File: config.mk
export PLATFORM = asap7
export DESIGN_NAME = fft8_framer
export DESIGN_NICKNAME = d
export VERILOG_FILES = /design/src/rtl/fft8_framer.sv
export SDC_FILE = /design/constraint.sdc
export NUM_CORES = 1
export LEC_CHECK = 0
export BUFFER_PORTS_ARGS = -buffer_cell BUFx2_ASAP7_75t_R
export CAP_MARGIN = 5
export CORE_ASPECT_RATIO = 0.5
export CORE_MARGIN = 2
export CORE_UTILIZATION = 45
export CORNER = TC
export CTS_BUF_LIST = BUFx2_ASAP7_75t_R
export DETAILED_ROUTE_END_ITERATION = 6
export GPL_TIMING_DRIVEN = 0
export MAX_ROUTING_LAYER = M5
export PLACE_DENSITY = 0.66
export SYNTH_ARGS = -nofsm -noshare
export SYNTH_HDL_FRONTEND = slang
export SYNTH_SLANG_ARGS = --single-unit
File: constraint.sdc
# times in ps, capacitances in fF
create_clock -name clk -period 675 [get_ports clk]
set_clock_uncertainty 10 [all_clocks]
set_input_delay 33.75 -clock clk [delete_from_list [all_inputs] [get_ports clk]]
set_output_delay 33.75 -clock clk [all_outputs]
set_load 3 [all_outputs]
File: src/rtl/fft8_framer.sv
`default_nettype none
// ============================================================================
// Module   : fft8_framer
// Purpose  : Assembles a stream of unsigned samples into 8-sample frames for
//            the 8-point FFT core. Completed frames are presented in parallel
//            on o_x0..o_x7 (o_x0 oldest) and held until the next transfer.
//            A result-valid strobe follows each frame strobe by FFT_LAT
//            cycles so capture logic knows when the FFT outputs are new.
// Ports    : clk, rst          - clock, asynchronous active-high reset
//            i_s_data/valid/sof - sample stream with start-of-frame marker
//            o_s_ready         - sample can be accepted this cycle
//            i_hold            - defers transfer of a completed frame
//            o_x0..o_x7        - parallel frame to the FFT core
//            o_frame_strobe    - first cycle a new frame is on o_x*
//            o_result_valid    - first cycle FFT outputs reflect new frame
//            o_drop_cnt        - saturating count of discarded partial frames
// Revision : 1.0 - initial release
// ============================================================================
module fft8_framer #(
  parameter int DATA_W  = 8,
  parameter int FFT_LAT = 3
) (
  input  logic              clk,
  input  logic              rst,
  input  logic [DATA_W-1:0] i_s_data,
  input  logic              i_s_valid,
  input  logic              i_s_sof,
  output logic              o_s_ready,
  input  logic              i_hold,
  output logic [DATA_W-1:0] o_x0,
  output logic [DATA_W-1:0] o_x1,
  output logic [DATA_W-1:0] o_x2,
  output logic [DATA_W-1:0] o_x3,
  output logic [DATA_W-1:0] o_x4,
  output logic [DATA_W-1:0] o_x5,
  output logic [DATA_W-1:0] o_x6,
  output logic [DATA_W-1:0] o_x7,
  output logic              o_frame_strobe,
  output logic              o_result_valid,
  output logic [7:0]        o_drop_cnt
);

  typedef enum logic [0:0] {
    ST_FILL    = 1'b0,
    ST_PENDING = 1'b1
  } state_t;

  state_t            r_state;
  logic [2:0]        r_idx;
  logic [DATA_W-1:0] r_buf [0:7];
  logic [DATA_W-1:0] r_x   [0:7];
  logic              r_strobe;
  logic [FFT_LAT-1:0] r_dly;
  logic [7:0]        r_drop;
  logic              w_accept;

  // Ready is a pure decode of the state register: FILL never stalls.
  assign o_s_ready = (r_state == ST_FILL);
  assign w_accept  = i_s_valid && o_s_ready;

  always_ff @(posedge clk or posedge rst) begin
    if (rst) begin
      r_state  <= ST_FILL;
      r_idx    <= 3'd0;
      r_strobe <= 1'b0;
      r_dly    <= '0;
      r_drop   <= 8'd0;
      for (int i = 0; i < 8; i++) begin
        r_buf[i] <= '0;
        r_x[i]   <= '0;
      end
    end else begin
      r_strobe <= 1'b0;

      // Strobe delay line modelling the FFT core pipeline.
      r_dly[0] <= r_strobe;
      for (int i = 1; i < FFT_LAT; i++) begin
        r_dly[i] <= r_dly[i-1];
      end

      case (r_state)
        ST_FILL: begin
          if (w_accept) begin
            if (i_s_sof) begin
              // Resync: this sample starts a new frame; any partial
              // frame (including 7 buffered samples) is discarded.
              r_buf[0] <= i_s_data;
              r_idx    <= 3'd1;
              if (r_idx != 3'd0 && r_drop != 8'hFF) begin
                r_drop <= r_drop + 8'd1;
              end
            end else if (r_idx == 3'd7) begin
              r_idx <= 3'd0;
              if (!i_hold) begin
                // Bypass slot 7 so the frame lands on the same edge.
                for (int i = 0; i < 7; i++) begin
                  r_x[i] <= r_buf[i];
                end
                r_x[7]   <= i_s_data;
                r_strobe <= 1'b1;
              end else begin
                r_buf[7] <= i_s_data;
                r_state  <= ST_PENDING;
              end
            end else begin
              r_buf[r_idx] <= i_s_data;
              r_idx        <= r_idx + 3'd1;
            end
          end
        end
        ST_PENDING: begin
          if (!i_hold) begin
            for (int i = 0; i < 8; i++) begin
              r_x[i] <= r_buf[i];
            end
            r_strobe <= 1'b1;
            r_state  <= ST_FILL;
          end
        end
        default: r_state <= ST_FILL;
      endcase
    end
  end

  assign o_x0           = r_x[0];
  assign o_x1           = r_x[1];
  assign o_x2           = r_x[2];
  assign o_x3           = r_x[3];
  assign o_x4           = r_x[4];
  assign o_x5           = r_x[5];
  assign o_x6           = r_x[6];
  assign o_x7           = r_x[7];
  assign o_frame_strobe = r_strobe;
  assign o_result_valid = r_dly[FFT_LAT-1];
  assign o_drop_cnt     = r_drop;

endmodule
`default_nettype wire

* Yosys cells after proc, flatten, opt, wreduce, memory -nomap -nowiden *
Index checks and enable logic that the tools add are counted.

operators by class
  reduce and logical (&&, ||, !) cells = 10
  muxes and demuxes = 25
  magnitude comparators = 2
  bitwise operators = 4
  $add $sub $neg = 2
  eq/ne operators = 9

operators with widths
  operator               number
  $mux W64               5
  $pmux W64 S2           1
  $bwmux W64             1
  $mux W56               1
  $mux W8                4
  $demux W8 S3           1
  $reduce_and A4 Y1      3
  $ne A2 B2 Y1 const B   5
  $add A8 B1 Y8 const B  1
  $mux W1                8
  $ne A8 B8 Y1 const B   1
  $mux W3                2
  $reduce_and A5 Y1      1
  $ge A4 B4 Y1 const B   1
  $lt A4 B1 Y1 const B   1
  $ne A2 B1 Y1 const B   2
  $not A3 Y4             1
  $pmux W1 S2            2
  $add A3 B1 Y3 const B  1
  $eq A3 B3 Y1 const B   1
  $logic_and A1 B1 Y1    3
  $not A1 Y1             3
  $reduce_and A3 Y1      1
  $reduce_bool A3 Y1     1
  $reduce_and A2 Y1      1

word-level totals
  logic and storage cells = 73
  output and inout bits = 75
  flip-flop bits (word level) = 144
  input port bits = 13

* Longest topological paths before layout *
  word-level depth = 8
  gate-level depth with buffers = 7
  mapped depth without buffers = 4

* Least setup slack after synthesis *
OpenSTA, ideal clock, no wires.

  path type = reg2reg
  start = register r_state
  end = register r_buf[0] in the netlist's numbering
  data required time = 646.2 ps
  stages on the path, launching flop included = 8
  arrival = 256.7 ps
  library setup time = 18.8 ps
  period minus slack after synthesis = 285.5 ps
  path buffers = 3
  slack = 389.5 ps
  cells stage by stage = DFFASRHQNx1 > NAND2x1 > BUFx3 > OR5x1 > BUFx3 > BUFx4f > NAND2x1 > OA21x2

between the ends
  word-level cells in the longest chain between the ends = 3

ends and longest elaborated chain
  element                                 line  text
  start: declaration                      48    state_t r_state;
  start signal: assignment                63    r_state <= ST_FILL;
  start signal: assignment                103   r_state <= ST_PENDING;
  start signal: assignment                117   r_state <= ST_FILL;
  $not A1 Y1 (no source line) (*)         --
  $logic_and A1 B1 Y1                     59    assign w_accept = i_s_valid && o_s_ready;
  $reduce_and A4 Y1 (no source line) (*)  --
  end signal: indexed assignment          106   r_buf[r_idx] <= i_s_data;
  end: declaration                        50    logic [DATA_W-1:0] r_buf [0:7];

Every way passes the cells marked *; elsewhere a longest branch is shown, timed or not.
A chain may end at the register's enable or synchronous reset.

* Worst setup path after layout *
  start = register r_state
  end = register r_buf[8] in the netlist's numbering

Same word-level chain as after synthesis.

==> results.yml <==
status:
  run_status: "finished clean"
sta:
  hold_viol: 0
  timing.fmax_mhz: 3164
  relSlewSlack_pct: 28.65
  whs_ps: 9.559
  period_share_pct: 46.83
  tightest_slew_ps: 228.3
  tns_ps: 0
  slew_violations: 0
  rsz0062_at_grt: "false"
  fin_crit_ps: 316.1
  setup_viol: 0
grt:
  track_usage_pct: 9.065
  grt_pass1_vias: 6215
  grt_max_degree: 53
  grt_overflow: 0
  grt_pass1_wl_um: 3363
placement:
  gp_congestion: 0.6043
  dp_hpwl_um: 1519
  port_buffers: 79
critical_path:
  required_ps: 733
  cp-start-kind: "flop"
  cp.arrival_ps: 374
  end_kind: "flop"
  path_max_fanout: 10
  r2r_setup_slack_ps: 359
  crit_type: "flop to flop"
cts:
  cts_sinks: 144
  numCtsBuffers: 17
  ctsHoldBuffers: 33
  cts_root_buf: "BUFx2"
  clockBufferDepth: 2
  cts_tree: "built"
  postCtsSetupBuffers: 0
  insertion_delay_ps: 86
  path_clk_slew_ps: 42
  post_cts_resized: 0
  h-tree-depth: 4
route:
  wl_m2_um: 906
  antenna_left: 0
  wl_um: 2199
  vias: 6874
  firstDrtPassIters: 3
  route.m4.wl_um: 218
  drtIter0Drc: 123
  wl_m3_um: 1018
  drc: 0
  wire_per_inst_um: 2.145
  drt-vias-per-instance: 6.706
  top_layer_used: "M5"
synthesis:
  synth_seq_cells: 144
  yosys_warnings: 1
  syn_inst: 657
  syn_area_um2: 106.0
  ys_seq_area_share_pct: 51.51
  yosysUniqueCellTypes: 25
  avgSynthCellArea_um2: 0.1613
job:
  maxCapViolCount: 0
cells_and_area:
  area_delta_synth_final_pct: 19.04
  layout-drive-gt1-share_pct: 42.98
  diodes: 0
  nets: 948
pwr:
  swShare_pct: 36.33
  p_seq_share_pct: 46.0
  combPwrFrac_pct: 40.7
  pwr-share-clk_pct: 13.3
  worst_ir_drop_vdd_mv: 2.333
  p_leak_nw: 90.82
  power_switching_mw: 0.3671
  internal_power_mw: 0.6433
  p_per_area_nw_per_um2: 8010
hold_path:
  hold_class: "primary input to flop"
die:
  row_count: 39
  die_x_um: 25.70
  fp.dieArea_um2: 381.7
  io_pins: 88
  die_y_um: 14.85
  start_util_pct: 46.59
  core_area_um2: 227.4
-- cell usage in the layout, fill, tap and decap left out, types with 5 or more instances in the layout --
cell,n
NAND2x1,62
BUFx6f,11
NOR2x1,11
AO211x2,64
INVx4,7
OR5x1,7
BUFx2,162
AO21x1,13
TIEHIx1,144
OR4x1,5
INVx1,139
OA21x2,127
AND2x2,5
AOI21x1,6
BUFx3,10
DFFASRHQNx1,144
-- final timing paths --
path,start,depth (start not counted),end
worst max-delay path,r_state,7,r_buf[8]
worst min-delay path,i_s_data[0],5,o_x7[0]
worst max register to register,r_state,7,r_buf[8]
worst min register to register,o_frame_strobe,1,r_dly[0]
max in group asynchronous,rst,6,o_x6[3]
min in group asynchronous,rst,6,r_buf[25]
-- logic make-up after synthesis --
logic type	after synthesis	share of synthesized area (%)
AOI/OAI and AO/OA	214	28.60
xor gates and xnor gates	4	0.6054
and+or+nand+nor	98	8.365
other	1	0.04128
DFF	144	51.51
buffers and inverters	196	10.87
-- through the flow --
step	area (um^2)	utilization, %	setup WS [ps]	cells	power [mW]
6_report	126.1	55.46	358.9	1025	1.010
2_1_floorplan	112.2	-	241.5	800	0.7818
4_1_cts	126.0	55.40	363.3	1023	1.017
5_1_grt	126.1	55.46	351.7	1025	1.049
3_5_place_dp	121.2	53.28	374.5	959	0.8841
3_3_place_gp	120.3	52.87	118.4	957	0.8809
-- worst max-delay path, cell delays in order, from the launching register on --
cell         delay (ps)
DFFASRHQNx1          83
NAND2x1              18
BUFx3                29
OR5x1                56
BUFx3                33
BUFx4f               29
NAND2x1              13
OA21x2               23
-- registers in the layout, summed over array words and instances (netlist names) --
signal and cells:
r_state 1, o_x2 8, o_x5 8, r_dly 3, o_x0 8, r_buf 64
r_idx 3, o_x3 8, o_x6 8, o_x7 8, o_frame_strobe 1, o_x1 8
o_x4 8, o_drop_cnt 8
-- layout make-up --
class                           count  area [um^2]
Fill cell                        1201        101.3
Sequential cell                   144        54.59
Multi-Input combinational cell    316        39.82
Timing Repair Buffer              116        9.185
Tie cell                          144        6.299
Inverter                          140        6.167
Buffer                             56        5.395
Tap cell                           78        2.274
Clock buffer                       18        1.312
Clock inverter                     13        1.108
-- power groups by stage --
stage	combinational [mW]	clock (mW)	sequential (mW)
floorplan	0.312	0	0.469
global placement	0.404	0	0.477
detailed placement	0.410	0	0.474
CTS	0.417	0.136	0.465
global route	0.434	0.144	0.471
finish	0.411	0.134	0.465
-- synthesized netlist by cell type --
cell	number	area share (%)
BUFx4f	4	0.44
OAI21x1	2	0.22
OR3x1	3	0.25
OR2x2	1	0.083
XNOR2x2	4	0.61
INVx1	140	5.8
BUFx3	10	0.83
OR5x1	7	0.77
AND4x1	1	0.096
OR4x1	5	0.48
BUFx12f	1	0.25
OA211x2	1	0.11
BUFx6f	11	1.5
BUFx2	30	2.1
AND2x2	5	0.41
AO211x2	64	14
AOI21x1	6	0.66
OA221x2	1	0.22
AO21x1	13	1.1
OA21x2	127	12
TIEHIx1	1	0.041
DFFASRHQNx1	144	52
NOR2x1	11	0.91
NAND2x1	62	5.1
AND3x1	3	0.25
-- layer usage --
| metal | up-vias | GRT usage [%] |
|---|---|---|
| M4 | 77 | 2.626 |
| M1 | 2516 | - |
| M7 | - | - |
| M3 | 407 | 12.68 |
| M5 | 0 | 1.772 |
| M2 | 3874 | 17.15 |
| M6 | 0 | - |
Note: power is estimated with default switching activity, not from simulation.
